### config.mk
export PLATFORM = asap7
export DESIGN_NAME = decode_hazard_ctrl
export DESIGN_NICKNAME = d
export VERILOG_FILES = /design/src/rtl/pipe_ctrl_pkg.sv /design/src/rtl/decode_hazard_ctrl_hazard_cmp.sv /design/src/rtl/decode_hazard_ctrl.sv
export SDC_FILE = /design/constraint.sdc
export NUM_CORES = 1
export LEC_CHECK = 0
export ABC_AREA = 1
export BUFFER_PORTS_ARGS = -buffer_cell BUFx2_ASAP7_75t_R
export CAP_MARGIN = 20
export CORE_UTILIZATION = 30
export CORNER = WC
export CTS_BUF_LIST = BUFx16f_ASAP7_75t_R
export DETAILED_ROUTE_END_ITERATION = 8
export GPL_TIMING_DRIVEN = 0
export SLEW_MARGIN = 20
export SYNTH_ARGS = -nofsm -noshare
export SYNTH_HDL_FRONTEND = slang
export SYNTH_SLANG_ARGS = --single-unit
### constraint.sdc
# times in ps, capacitances in fF
create_clock -name clk -period 320 [get_ports clk]
set_input_delay 16 -clock clk [delete_from_list [all_inputs] [get_ports clk]]
set_output_delay 16 -clock clk [all_outputs]
set_load 2 [all_outputs]
### src/rtl/pipe_ctrl_pkg.sv
// Shared pipeline-controller types: sequencer states, default register width
// and the bundled stage control outputs.
package pipe_ctrl_pkg;

  localparam int REG_AW_DEFAULT = 5;

  typedef enum logic [1:0] {
    RUN      = 2'd0,
    MEM_WAIT = 2'd1,
    FLUSH    = 2'd2
  } pipe_state_e;

  typedef struct packed {
    logic fetch_hold;
    logic decode_hold;
    logic buffer_hold;
    logic buffer_bubble;
    logic fetch_flush;
  } pipe_ctrl_t;

endpackage

### src/rtl/decode_hazard_ctrl_hazard_cmp.sv
// Combinational load-use comparator between the decode instruction and a
// load sitting in the decode buffer.
module hazard_cmp
  import pipe_ctrl_pkg::*;
#(
  parameter int REG_AW = REG_AW_DEFAULT
) (
  input  logic              d_valid,
  input  logic              d_use_a,
  input  logic              d_use_b,
  input  logic [REG_AW-1:0] d_rs_a,
  input  logic [REG_AW-1:0] d_rs_b,
  input  logic              x_valid,
  input  logic              x_regwrite,
  input  logic              x_memtoreg,
  input  logic [REG_AW-1:0] x_write_addr,
  output logic              hazard
);

  logic x_is_load;
  logic match_a;
  logic match_b;

  // Register 0 is hardwired, so a load targeting it never creates a dependency.
  assign x_is_load = x_valid & x_regwrite & x_memtoreg & (x_write_addr != '0);
  assign match_a   = d_use_a & (d_rs_a == x_write_addr);
  assign match_b   = d_use_b & (d_rs_b == x_write_addr);
  assign hazard    = x_is_load & d_valid & (match_a | match_b);

endmodule

### src/rtl/decode_hazard_ctrl.sv
// Decode->execute buffer sequencer: load-use stalls, branch flushes and
// memory back-pressure holds. Optional counters under DECODE_HAZARD_CTRL_PERF_EN.
module decode_hazard_ctrl
  import pipe_ctrl_pkg::*;
#(
  parameter int REG_AW         = REG_AW_DEFAULT,
  parameter int BRANCH_PENALTY = 2
) (
  input  logic              clk,
  input  logic              rst,
  input  logic              d_valid,
  input  logic              d_use_a,
  input  logic              d_use_b,
  input  logic [REG_AW-1:0] d_rs_a,
  input  logic [REG_AW-1:0] d_rs_b,
  input  logic              x_valid,
  input  logic              x_regwrite,
  input  logic              x_memtoreg,
  input  logic [REG_AW-1:0] x_write_addr,
  input  logic              x_branch_taken,
  input  logic              m_busy,
  output logic              fetch_hold,
  output logic              decode_hold,
  output logic              buffer_hold,
  output logic              buffer_bubble,
  output logic              fetch_flush
`ifdef DECODE_HAZARD_CTRL_PERF_EN
  ,
  output logic [31:0]       perf_stall_cycles,
  output logic [31:0]       perf_branch_flushes,
  output logic [31:0]       perf_load_use
`endif
);

  localparam logic [3:0] PENALTY_M1 = 4'(BRANCH_PENALTY - 1);

  pipe_state_e state_q, state_d;
  pipe_state_e saved_q, saved_d;
  pipe_state_e eff_state;
  logic [3:0]  bcnt_q, bcnt_d;
  logic        hazard;
  logic        branch;
  logic        load_use;
  pipe_ctrl_t  ctrl;

  hazard_cmp #(.REG_AW(REG_AW)) u_hazard_cmp (
    .d_valid      (d_valid),
    .d_use_a      (d_use_a),
    .d_use_b      (d_use_b),
    .d_rs_a       (d_rs_a),
    .d_rs_b       (d_rs_b),
    .x_valid      (x_valid),
    .x_regwrite   (x_regwrite),
    .x_memtoreg   (x_memtoreg),
    .x_write_addr (x_write_addr),
    .hazard       (hazard)
  );

  // MEM_WAIT is transparent once m_busy drops: act as the state it interrupted.
  assign eff_state = (state_q == MEM_WAIT) ? saved_q : state_q;
  assign branch    = x_valid & x_branch_taken;
  assign load_use  = ~m_busy & ~branch & (eff_state == RUN) & hazard;

  always_ff @(posedge clk) begin
    if (rst) begin
      state_q <= RUN;
      saved_q <= RUN;
      bcnt_q  <= '0;
    end else begin
      state_q <= state_d;
      saved_q <= saved_d;
      bcnt_q  <= bcnt_d;
    end
  end

  always_comb begin
    state_d = state_q;
    saved_d = saved_q;
    bcnt_d  = bcnt_q;
    if (m_busy) begin
      state_d = MEM_WAIT;
      if (state_q != MEM_WAIT) saved_d = state_q;
    end else if (branch) begin
      saved_d = RUN;
      if (BRANCH_PENALTY > 1) begin
        state_d = FLUSH;
        bcnt_d  = PENALTY_M1;
      end else begin
        state_d = RUN;
        bcnt_d  = '0;
      end
    end else if (eff_state == FLUSH) begin
      saved_d = RUN;
      if (bcnt_q > 4'd1) begin
        state_d = FLUSH;
        bcnt_d  = bcnt_q - 4'd1;
      end else begin
        state_d = RUN;
        bcnt_d  = '0;
      end
    end else begin
      state_d = RUN;
      saved_d = RUN;
    end
  end

  always_comb begin
    ctrl = '0;
    if (rst) begin
      ctrl.fetch_flush   = 1'b1;
      ctrl.buffer_bubble = 1'b1;
    end else if (m_busy) begin
      ctrl.fetch_hold  = 1'b1;
      ctrl.decode_hold = 1'b1;
      ctrl.buffer_hold = 1'b1;
    end else if (branch) begin
      ctrl.fetch_flush   = 1'b1;
      ctrl.buffer_bubble = 1'b1;
    end else if (eff_state == FLUSH) begin
      ctrl.buffer_bubble = 1'b1;
    end else if (load_use) begin
      ctrl.fetch_hold    = 1'b1;
      ctrl.decode_hold   = 1'b1;
      ctrl.buffer_bubble = 1'b1;
    end
  end

  assign fetch_hold    = ctrl.fetch_hold;
  assign decode_hold   = ctrl.decode_hold;
  assign buffer_hold   = ctrl.buffer_hold;
  assign buffer_bubble = ctrl.buffer_bubble;
  assign fetch_flush   = ctrl.fetch_flush;

`ifdef DECODE_HAZARD_CTRL_PERF_EN
  logic any_stall;
  assign any_stall = ctrl.fetch_hold | ctrl.decode_hold | ctrl.buffer_hold | ctrl.buffer_bubble;

  // Counters saturate rather than wrap so long runs never under-report.
  always_ff @(posedge clk) begin
    if (rst) begin
      perf_stall_cycles   <= '0;
      perf_branch_flushes <= '0;
      perf_load_use       <= '0;
    end else begin
      if (any_stall && perf_stall_cycles != '1)
        perf_stall_cycles <= perf_stall_cycles + 32'd1;
      if (branch && !m_busy && perf_branch_flushes != '1)
        perf_branch_flushes <= perf_branch_flushes + 32'd1;
      if (load_use && perf_load_use != '1)
        perf_load_use <= perf_load_use + 32'd1;
    end
  end
`endif

endmodule
==> flow_metrics.py, run 1 <==
metrics = {
    "run_status": {
        "run_status": "finished, violations left",
        "violations": "negative setup slack",
    },
    "yosys": {
        "syn_nets": 107,
        "syn_inst": 82,
        "ys_warn_count": 1,
        "ys_ff_latch": 8,
        "syn_avg_cell_area_sq_um": 0.123,
        "ys_types": 22,
        "synth_area_sq_um": 10.1,
        "seq_area_frac_synth_pct": 23.2,
    },
    "sta": {
        "max_freq_mhz": 2890,
        "slew_headroom_pct": 78.9,
        "hold_ws_ps": 3.27,
        "finalCriticalPeriod_ps": 346,
        "rsz0062_at_grt": "yes",
        "clock_skew_ps": 0.968,
        "final_hold_viol_count": 0,
        "fin_ws_ps": -25.6,
        "tightest_slew_ps": 67.7,
        "finalCritPeriodShare_pct": 108,
        "drv_slew": 0,
        "setup-violations-final": 3,
    },
    "worst_setup_path": {
        "rr_worst_depth": 7,
        "path_buf_inv": 2,
        "path_cells": "AOI21x1 -> OR2x2 -> NOR3x1 -> OAI21x1 -> BUFx3 -> AOI21x1 -> BUFx3",
        "worstPathMaxFanout": 3,
        "critical_path_class": "register to primary output",
        "crit_slowest_cell": "DFFHQNx1",
        "timing.critical_path.arrival_ps": 330,
        "cp-end-kind": "primary output",
        "critPathRequiredTime_ps": 304,
        "startpoint_type": "register",
        "path_depth": 7,
        "crit_family": "flip-flops",
        "slowest_delay_ps": 85,
    },
    "clock_network": {
        "ctsHoldBuffers": 0,
        "clock_latency_ps": 47,
        "cts_inserted_buffers": 3,
        "cts_sinks": 8,
        "clkTransAtPathRegs_ps": 11,
        "cts_tree": "done",
        "htree_levels": 1,
        "max-clock-path-buffers": 2,
        "cts-root-buf": "BUFx16f",
    },
    "power_and_ir_drop": {
        "ir_drop_v": 0.00548,
        "powerDensity_nw_per_um2": 7290,
        "p_leak_nw": 180,
        "swShare_pct": 20.0,
        "clkPwrFrac_pct": 59.0,
        "comb_power_share_pct": 18.2,
        "seqPwrFrac_pct": 22.8,
        "power.switching_uw": 21.2,
        "internal_power_uw": 84.9,
    },
    "global_route": {
        "grt_first_pass_wirelength_um": 307,
        "grt_use_total_pct": 4.13,
        "overflow": 0,
        "grt_max_degree": 11,
        "first_global_vias": 843,
    },
    "drt": {
        "drc": 0,
        "m3_wirelength_um": 83,
        "wl_per_cell_um": 1.13,
        "detail-route-antenna-nets": 0,
        "dr.pass1.iters": 2,
        "top_layer": "M5",
        "drtIter0Drc": 7,
        "dr_wl_m4_um": 20,
        "routed_via_density": 4.59,
        "routed_wl_um": 177,
        "wl_m2_um": 54,
        "num_vias": 720,
    },
    "layout": {
        "layout_commonest_cell": "BUFx2",
        "final_nets": 142,
        "final_cell_mix": "BUFx2, NAND2x1, XNOR2x2, NOR2x1, DFFHQNx1",
        "num_antenna_cells": 0,
        "post-route-util_pct": 44.9,
        "n_fill_cell": 172,
        "drive_above_1_share_pct": 51.3,
        "area_growth_pct": 44.8,
    },
    "hold_path": {
        "hold_depth": 2,
        "min_path_type": "input port to register",
    },
    "floorplanning": {
        "die-area_sq_um": 60.7,
        "row_count": 21,
        "die_h_um": 7.79,
        "die_w_um": 7.79,
        "core_area_sq_um": 32.5,
        "pin_count": 30,
        "start_util_pct": 31.0,
    },
    "place": {
        "gp_congestion": 0.474,
        "dpl.hpwl_um": 158,
        "pre_cts_ws_ps": 13.7,
        "port_buffers": 28,
    },
    "job": {
        "drv_cap": 0,
    },
}
## power by group through the flow
| stage | sequential, mW | combinational [mW] | clock [mW] |
|---|---|---|---|
| CTS | 0.0242 | 0.0195 | 0.0633 |
| detailed placement | 0.0247 | 0.0190 | 0 |
| global route | 0.0242 | 0.0203 | 0.0641 |
| global placement | 0.0247 | 0.0189 | 0 |
| floorplan | 0.0246 | 0.0123 | 0 |
| finish | 0.0242 | 0.0193 | 0.0627 |
## cell type report
cell class,count,area [sq um],area share (%)
clock buffers,3,0.962,6.61
multi-input cells,63,7.06,48.4
repair buffers,30,2.30,15.8
inverters,8,0.423,2.90
flip-flops and latches,8,2.33,16.0
well taps,42,1.22,8.41
plain buffers,3,0.262,1.80
## worst register-to-register path, stage by stage (launching register included)
cell	delay, ps
DFFHQNx1	86
OAI21x1	29
BUFx2	34
AO21x2	45
NAND2x2	23
INVx3	21
NAND2x1	17
AOI21x1	18
## synth_stat cells
| cell | n | share of area [%] |
|---|---|---|
| NAND2x1 | 11 | 9.6 |
| INVx1 | 6 | 2.6 |
| OAI21x1 | 2 | 2.3 |
| INVx4 | 1 | 0.87 |
| NAND2x2 | 1 | 1.4 |
| INVx3 | 1 | 0.72 |
| XOR2x2 | 1 | 1.6 |
| BUFx2 | 1 | 0.72 |
| BUFx3 | 2 | 1.7 |
| AOI21x1 | 7 | 8.1 |
| AND2x2 | 5 | 4.3 |
| AOI211x1 | 1 | 1.7 |
| AND3x1 | 2 | 1.7 |
| NOR2x1 | 9 | 7.8 |
| XNOR2x2 | 10 | 16 |
| OR2x2 | 2 | 1.7 |
| AO21x1 | 6 | 5.2 |
| AO21x2 | 1 | 1.0 |
| DFFHQNx1 | 8 | 23 |
| NOR3x1 | 3 | 4.8 |
| NAND3x1 | 1 | 1.6 |
| OA211x2 | 1 | 1.2 |
## layer usage
metal,vias up,track usage [%]
M1,327,-
M2,341,5.81
M3,36,8.84
M4,16,2.66
M5,0,3.13
M6,0,0
M7,-,0
## stage by stage
stage,setup TNS [ps],area [sq um],total power [mW],instances
global placement,0,13.3,0.0436,152
floorplan,0,10.1,0.0369,82
detailed placement,0,13.3,0.0437,152
global route,-94.2,14.6,0.109,157
CTS,-67.9,14.6,0.107,157
finish,-54.7,14.6,0.106,157
## worst paths after layout
check                                     end  slack, ps        from
worst max register to register      bcnt_q[0]         26  state_q[0]
worst min register to register      bcnt_q[3]         87   bcnt_q[3]
worst min-delay path                bcnt_q[2]          3         rst
worst max-delay path            buffer_bubble        -26  state_q[0]
## repair_timing
action / in CTS / in global routing
pin swaps: 2 / 1
gates resized for setup: 5 / 0
setup endpoints to repair: 3 / 3
setup buffers: 2 / 0
## state kept, by name, summed over array words and instances (netlist names)
name and flops:
bcnt_q 4, saved_q 2, state_q 2
## kinds of logic (layout without fill, tap and decap cells)
kind of cell / count (synthesis) / count (layout) / share of synthesized area (%)
AND/OR/NAND/NOR: 34 / 34 / 33.0
AO/OA/AOI/OAI: 18 / 18 / 19.6
XOR/XNOR: 11 / 11 / 17.5
buffers and inverters: 11 / 44 / 6.67
flip-flops: 8 / 8 / 23.2
Power figures use the tool's default switching activity.
==> run 2, diff against run 1 <==
--- a/config.mk
+++ b/config.mk
@@ -5,7 +5,7 @@
 export SDC_FILE = /design/constraint.sdc
 export NUM_CORES = 1
 export LEC_CHECK = 0
-export ABC_AREA = 1
+export ABC_AREA = 0
 export BUFFER_PORTS_ARGS = -buffer_cell BUFx2_ASAP7_75t_R
 export CAP_MARGIN = 20
 export CORE_UTILIZATION = 30
==> run 2 against run 1 <==
  * The flow still finishes with violations (negative setup slack)
  * Sequential share of layout area fell by 0.064 points
  * Fmax fell by 5.4%
  * Flip-flop and latch count did not move
  * Critical path type unchanged
  * Highest routed layer unchanged
==> flow_metrics.py, run 2 <==
metrics = {
    "run_status": {
        "run_status": "finished, violations left",
        "violations": "negative setup slack",
    },
    "floorplanning": {
        "row_count": 20,
        "pin_count": 30,
        "die_w_um": 7.66,
        "die_h_um": 7.66,
        "die-area_sq_um": 58.7,
        "start_util_pct": 31.7,
        "core_area_sq_um": 30.3,
    },
    "yosys": {
        "synth_area_leader_cell": "DFFHQNx1",
        "synth_area_sq_um": 9.61,
        "ys_warn_count": 1,
        "ys_top_cells_by_area": "DFFHQNx1, XNOR2x2, AND4x1",
        "synth_top_area_share_pct": 24.3,
        "ys_ff_latch": 8,
        "ys_types": 27,
        "syn_nets": 98,
        "syn_avg_cell_area_sq_um": 0.132,
        "postSynth.asyncResetShare_pct": 0,
        "synth_commonest_cells": "XNOR2x2, DFFHQNx1, INVx1",
        "synth.most_common_cell": "XNOR2x2",
        "syn_inst": 73,
        "synthFlopType": "DFFHQNx1",
        "seq_area_frac_synth_pct": 24.3,
    },
    "layout": {
        "area_growth_pct": 52.2,
        "largest_register": "bcnt_q",
        "final_cell_mix": "BUFx2, XNOR2x2, DFFHQNx1, INVx1",
        "reg_top3": "bcnt_q (4), saved_q (2), state_q (2)",
        "drive_above_1_share_pct": 61.8,
        "largest_reg_flops": 4,
        "n_fill_cell": 177,
        "ff_latch_area_sq_um": 2.33,
        "final_nets": 137,
        "num_antenna_cells": 0,
        "layout_commonest_cell": "BUFx2",
        "multi_input_area_sq_um": 6.56,
    },
    "worst_setup_path": {
        "critical_path_class": "register to primary output",
        "crit_family": "simple AND/OR/NAND/NOR gates",
        "crit_slowest_cell": "DFFHQNx1",
        "timing.critical_path.arrival_ps": 349,
        "path_cells": "AND4x1 -> AND4x1 -> AND4x1 -> AO21x1 -> BUFx3 -> BUFx6f",
        "slowest_delay_ps": 78,
        "r2r-start": "state_q[1]",
        "worstPathMaxFanout": 2,
        "cp-end-kind": "primary output",
        "critPathRequiredTime_ps": 304,
        "critPathMostFrequentCell": "AND4x1",
        "startpoint_type": "register",
        "path_buf_inv": 2,
        "crit_start": "state_q[1]",
    },
    "power_and_ir_drop": {
        "powerDensity_nw_per_um2": 7340,
        "ir_drop_v": 0.0110,
        "p_leak_nw": 186,
    },
    "clock_network": {
        "clkTransAtPathRegs_ps": 11,
        "cts_sinks": 8,
        "htree_levels": 1,
        "max-clock-path-buffers": 2,
        "cts_inserted_buffers": 3,
        "cts_tree": "done",
        "clock_latency_ps": 47,
        "cts-root-buf": "BUFx16f",
    },
    "sta": {
        "drv_slew": 0,
        "tightest_slew_ps": 78.5,
        "fin_ws_ps": -45.5,
        "finalCriticalPeriod_ps": 365,
        "setup-violations-final": 6,
        "finalCritPeriodShare_pct": 114,
        "hold_ws_ps": 7.35,
        "final_hold_viol_count": 0,
        "slew_headroom_pct": 75.5,
        "clock_skew_ps": 1.40,
        "max_freq_mhz": 2740,
        "rsz0062_at_grt": "yes",
    },
    "drt": {
        "routed_via_density": 5.43,
        "detail-route-antenna-nets": 0,
        "wl_per_cell_um": 1.43,
        "drc": 0,
        "routed_wl_um": 214,
        "dr.pass1.iters": 4,
        "num_vias": 814,
        "drtIter0Drc": 15,
    },
    "job": {
        "drv_cap": 0,
    },
    "place": {
        "gp_congestion": 0.458,
        "port_buffers": 28,
        "pre_cts_ws_ps": -19.7,
        "dpl.hpwl_um": 172,
    },
    "hold_path": {
        "min_path_type": "input port to register",
        "hp-start": "rst",
    },
    "global_route": {
        "overflow": 0,
        "grt_first_pass_wirelength_um": 355,
        "first_global_vias": 882,
        "grt_max_degree": 9,
        "grt_use_total_pct": 4.79,
    },
}
run 2: worst paths after layout:
path	end	slack, ps	cells after the start
hold / removal	bcnt_q[1]	7	2
setup reg to reg	bcnt_q[1]	-12	7
hold reg to reg	bcnt_q[0]	103	1
setup / recovery	fetch_hold	-45	6
run 2: metrics by stage:
| stage | std cells | power (mW) | setup TNS (ps) | area [sq um] | utilization, % |
|---|---|---|---|---|---|
| final | 150 | 0.107 | -141 | 14.6 | 48.2 |
| after global routing | 150 | 0.110 | -200 | 14.6 | 48.2 |
| after CTS | 148 | 0.107 | -136 | 14.4 | 47.5 |
| after detailed placement | 141 | 0.0427 | -33.9 | 12.8 | 42.3 |
| after global placement | 141 | 0.0426 | -34.3 | 12.8 | 42.3 |
| after floorplan | 73 | 0.0358 | 0 | 9.61 | - |
run 2: power by group:
part           switching, mW  internal [mW]
Sequential          0.000438         0.0241
Clock                 0.0121         0.0504
Combinational        0.00766         0.0125
run 2: per-layer routing:
metal | vias up | global-route usage (%) | routed length, um
M7 | - | 0 | 0
M6 | 0 | 0 | 0
M5 | 0 | 3.46 | 25
M4 | 23 | 1.63 | 15
M3 | 49 | 8.95 | 98
M2 | 405 | 9.60 | 75
M1 | 337 | - | -
run 2: what timing repair did:
action                     CTS  global route
gates resized for setup     11             3
setup buffers                5             2
setup endpoints to repair    4             7
pin swaps                    7             3
hold buffers                 0             0
run 2: kinds of logic after synthesis:
group                  count (synthesis)  synth area share (%)
buffers and inverters                 13                  8.04
flip-flops                             8                  24.3
AO/OA/AOI/OAI                         19                  26.9
XOR/XNOR                              10                  16.7
AND/OR/NAND/NOR                       23                  24.1
run 2: worst reg2reg max path, stage by stage (launching register included):
cell	delay, ps
DFFHQNx1	79
BUFx3	39
AND2x4	30
AO221x2	56
BUFx6f	33
BUFx6f	27
AO31x2	29
AOI21x1	16
run 2: final cells by class:
| cell class | count | area share [%] |
|---|---|---|
| clock buffer | 3 | 6.58 |
| buffer | 2 | 1.10 |
| sequential | 8 | 16.0 |
| tap | 40 | 7.98 |
| inverter | 10 | 3.39 |
| timing repair buffer | 35 | 20.1 |
| multi-input combinational | 52 | 44.9 |
==> run 3, diff against run 2 <==
--- a/config.mk
+++ b/config.mk
@@ -8,6 +8,7 @@
 export ABC_AREA = 0
 export BUFFER_PORTS_ARGS = -buffer_cell BUFx2_ASAP7_75t_R
 export CAP_MARGIN = 20
+export CORE_MARGIN = 1.2
 export CORE_UTILIZATION = 30
 export CORNER = WC
 export CTS_BUF_LIST = BUFx16f_ASAP7_75t_R
==> run 3 against run 2 <==
  * Count of clock-buffer cells in the layout did not move
  * Register-to-register slack improved by 17 ps
  * Sequential power barely moved
  * Clock power decreased by 0.6%
  * Critical path type unchanged
  * Global-route usage is 0.72 points lower
  * Design area is 3.6% lower
  * The run still ends with negative setup slack unresolved
  * Final cell count fell by 2.7%
==> flow_metrics.py, run 3 (synthesis results as in run 2) <==
metrics = {
    "clock_network": {
        "clkTransAtPathRegs_ps": 11,
        "cts_sinks": 8,
        "cts-root-buf": "BUFx16f",
        "cts_tree": "done",
        "htree_levels": 1,
        "max-clock-path-buffers": 2,
        "cts_inserted_buffers": 3,
        "clock_latency_ps": 48,
    },
    "place": {
        "port_buffers": 28,
        "dpl.hpwl_um": 180,
        "dp.cells": 141,
        "gp_congestion": 0.452,
        "pre_cts_ws_ps": -15.4,
    },
    "power_and_ir_drop": {
        "internal_power_uw": 85.7,
        "p_leak_nw": 175,
        "ir_drop_v": 0.00593,
        "comb_power_share_pct": 17.8,
        "powerDensity_nw_per_um2": 7470,
        "clkPwrFrac_pct": 59.0,
        "swShare_pct": 18.4,
        "power.switching_uw": 19.4,
        "finalPower_uw": 105,
        "seqPwrFrac_pct": 23.2,
    },
    "run_status": {
        "violations": "negative setup slack",
        "run_status": "finished, violations left",
    },
    "job": {
        "drv_cap": 0,
    },
    "drt": {
        "dr.pass1.iters": 4,
        "drtIter0Drc": 13,
        "routed_wl_um": 211,
        "routed_via_density": 5.63,
        "wl_per_cell_um": 1.45,
        "detail-route-antenna-nets": 0,
        "drc": 0,
        "num_vias": 822,
    },
    "layout": {
        "drive_above_1_share_pct": 59.4,
        "reg_top3": "bcnt_q (4), saved_q (2), state_q (2)",
        "largest_register": "bcnt_q",
        "final_nets": 133,
        "num_antenna_cells": 0,
        "final_cells": 146,
        "layout_commonest_cell": "BUFx2",
        "area_growth_pct": 46.7,
        "n_fill_cell": 161,
        "final_cell_mix": "BUFx2, XNOR2x2, INVx1, DFFHQNx1",
        "largest_reg_flops": 4,
    },
    "floorplanning": {
        "die_w_um": 8.06,
        "die_h_um": 8.06,
        "pin_count": 30,
        "core_area_sq_um": 30.3,
        "start_util_pct": 31.7,
        "die-area_sq_um": 64.9,
        "row_count": 20,
    },
    "sta": {
        "max_freq_mhz": 2690,
        "drv_slew": 0,
        "finalCriticalPeriod_ps": 371,
        "final_hold_viol_count": 0,
        "slew_headroom_pct": 75.5,
        "hold_ws_ps": 9.41,
        "clock_skew_ps": 1.05,
        "rsz0062_at_grt": "yes",
        "fin_tns_setup_ps": -121,
        "finalCritPeriodShare_pct": 116,
        "tightest_slew_ps": 78.5,
        "setup-violations-final": 3,
        "fin_ws_ps": -51.5,
    },
    "worst_setup_path": {
        "critPathMostFrequentCell": "AND4x1",
        "worstPathMaxFanout": 3,
        "cp-end-kind": "primary output",
        "critPathRequiredTime_ps": 304,
        "crit_family": "simple AND/OR/NAND/NOR gates",
        "slowest_delay_ps": 82,
        "crit_slowest_cell": "DFFHQNx1",
        "timing.critical_path.arrival_ps": 355,
        "critical_path_class": "register to primary output",
        "path_buf_inv": 2,
        "startpoint_type": "register",
        "path_cells": "AND4x1 -> AND4x1 -> AND4x1 -> AO21x1 -> BUFx3 -> BUFx6f",
    },
    "hold_path": {
        "min_path_type": "input port to register",
    },
    "global_route": {
        "grt_max_degree": 9,
        "grt_use_total_pct": 4.06,
        "grt_first_pass_wirelength_um": 340,
        "first_global_vias": 896,
        "overflow": 0,
    },
}
[run 3: changes by cell type in the layout (fill, tap and decap cells not counted), sizes merged]
cell | previous run | this run
BUF | 40 | 36
[run 3: path summary, 6_finish.rpt]
kind / startpoint / end / slack [ps] / depth (start not counted)
worst max-delay path: state_q[1] / fetch_hold / -51 / 6
worst min-delay path: rst / bcnt_q[1] / 9 / 2
worst max register to register: state_q[1] / bcnt_q[3] / 5 / 5
worst min register to register: bcnt_q[0] / bcnt_q[0] / 105 / 1
[run 3: power by group through the flow]
stage | clock network (mW) | registers (mW) | logic (mW)
finish | 0.0621 | 0.0244 | 0.0187
detailed placement | 0 | 0.0250 | 0.0177
floorplan | 0 | 0.0249 | 0.0108
CTS | 0.0628 | 0.0244 | 0.0188
global route | 0.0644 | 0.0244 | 0.0197
global placement | 0 | 0.0250 | 0.0175
[run 3: stage by stage]
stage	util, %	cell area, sq um
2_1_floorplan	-	9.61
3_3_place_gp	42.3	12.8
3_5_place_dp	42.3	12.8
4_1_cts	46.5	14.1
5_1_grt	46.5	14.1
6_report	46.5	14.1
[run 3: cell type report]
| type | instances | area (sq um) | share of cell area [%] |
|---|---|---|---|
| Clock buffer | 3 | 0.962 | 6.83 |
| Sequential cell | 8 | 2.33 | 16.5 |
| Tap cell | 40 | 1.17 | 8.27 |
| Buffer | 3 | 0.306 | 2.17 |
| Multi-Input combinational cell | 52 | 6.50 | 46.1 |
| Inverter | 10 | 0.481 | 3.41 |
| Timing Repair Buffer | 30 | 2.35 | 16.6 |
[run 3: timing repair]
item                                    4_1_cts  5_1_grt
setup buffers                                 2        0
endpoints found under the setup margin        4        4
resized for setup                             5        0
endpoints found under the hold margin         0        0
pin swaps                                     4        0
hold buffers                                  0        0
gates cloned                                  0        0
[run 3: per-layer routing]
layer	track usage, %	routed length, um	part of all wire (%)	vias to the layer above
M7	0	0	0	-
M5	3.37	27	13	0
M2	7.64	71	34	409
M4	2.11	13	6.2	29
M3	7.12	98	46	55
M1	-	-	-	329
M6	0	0	0	0
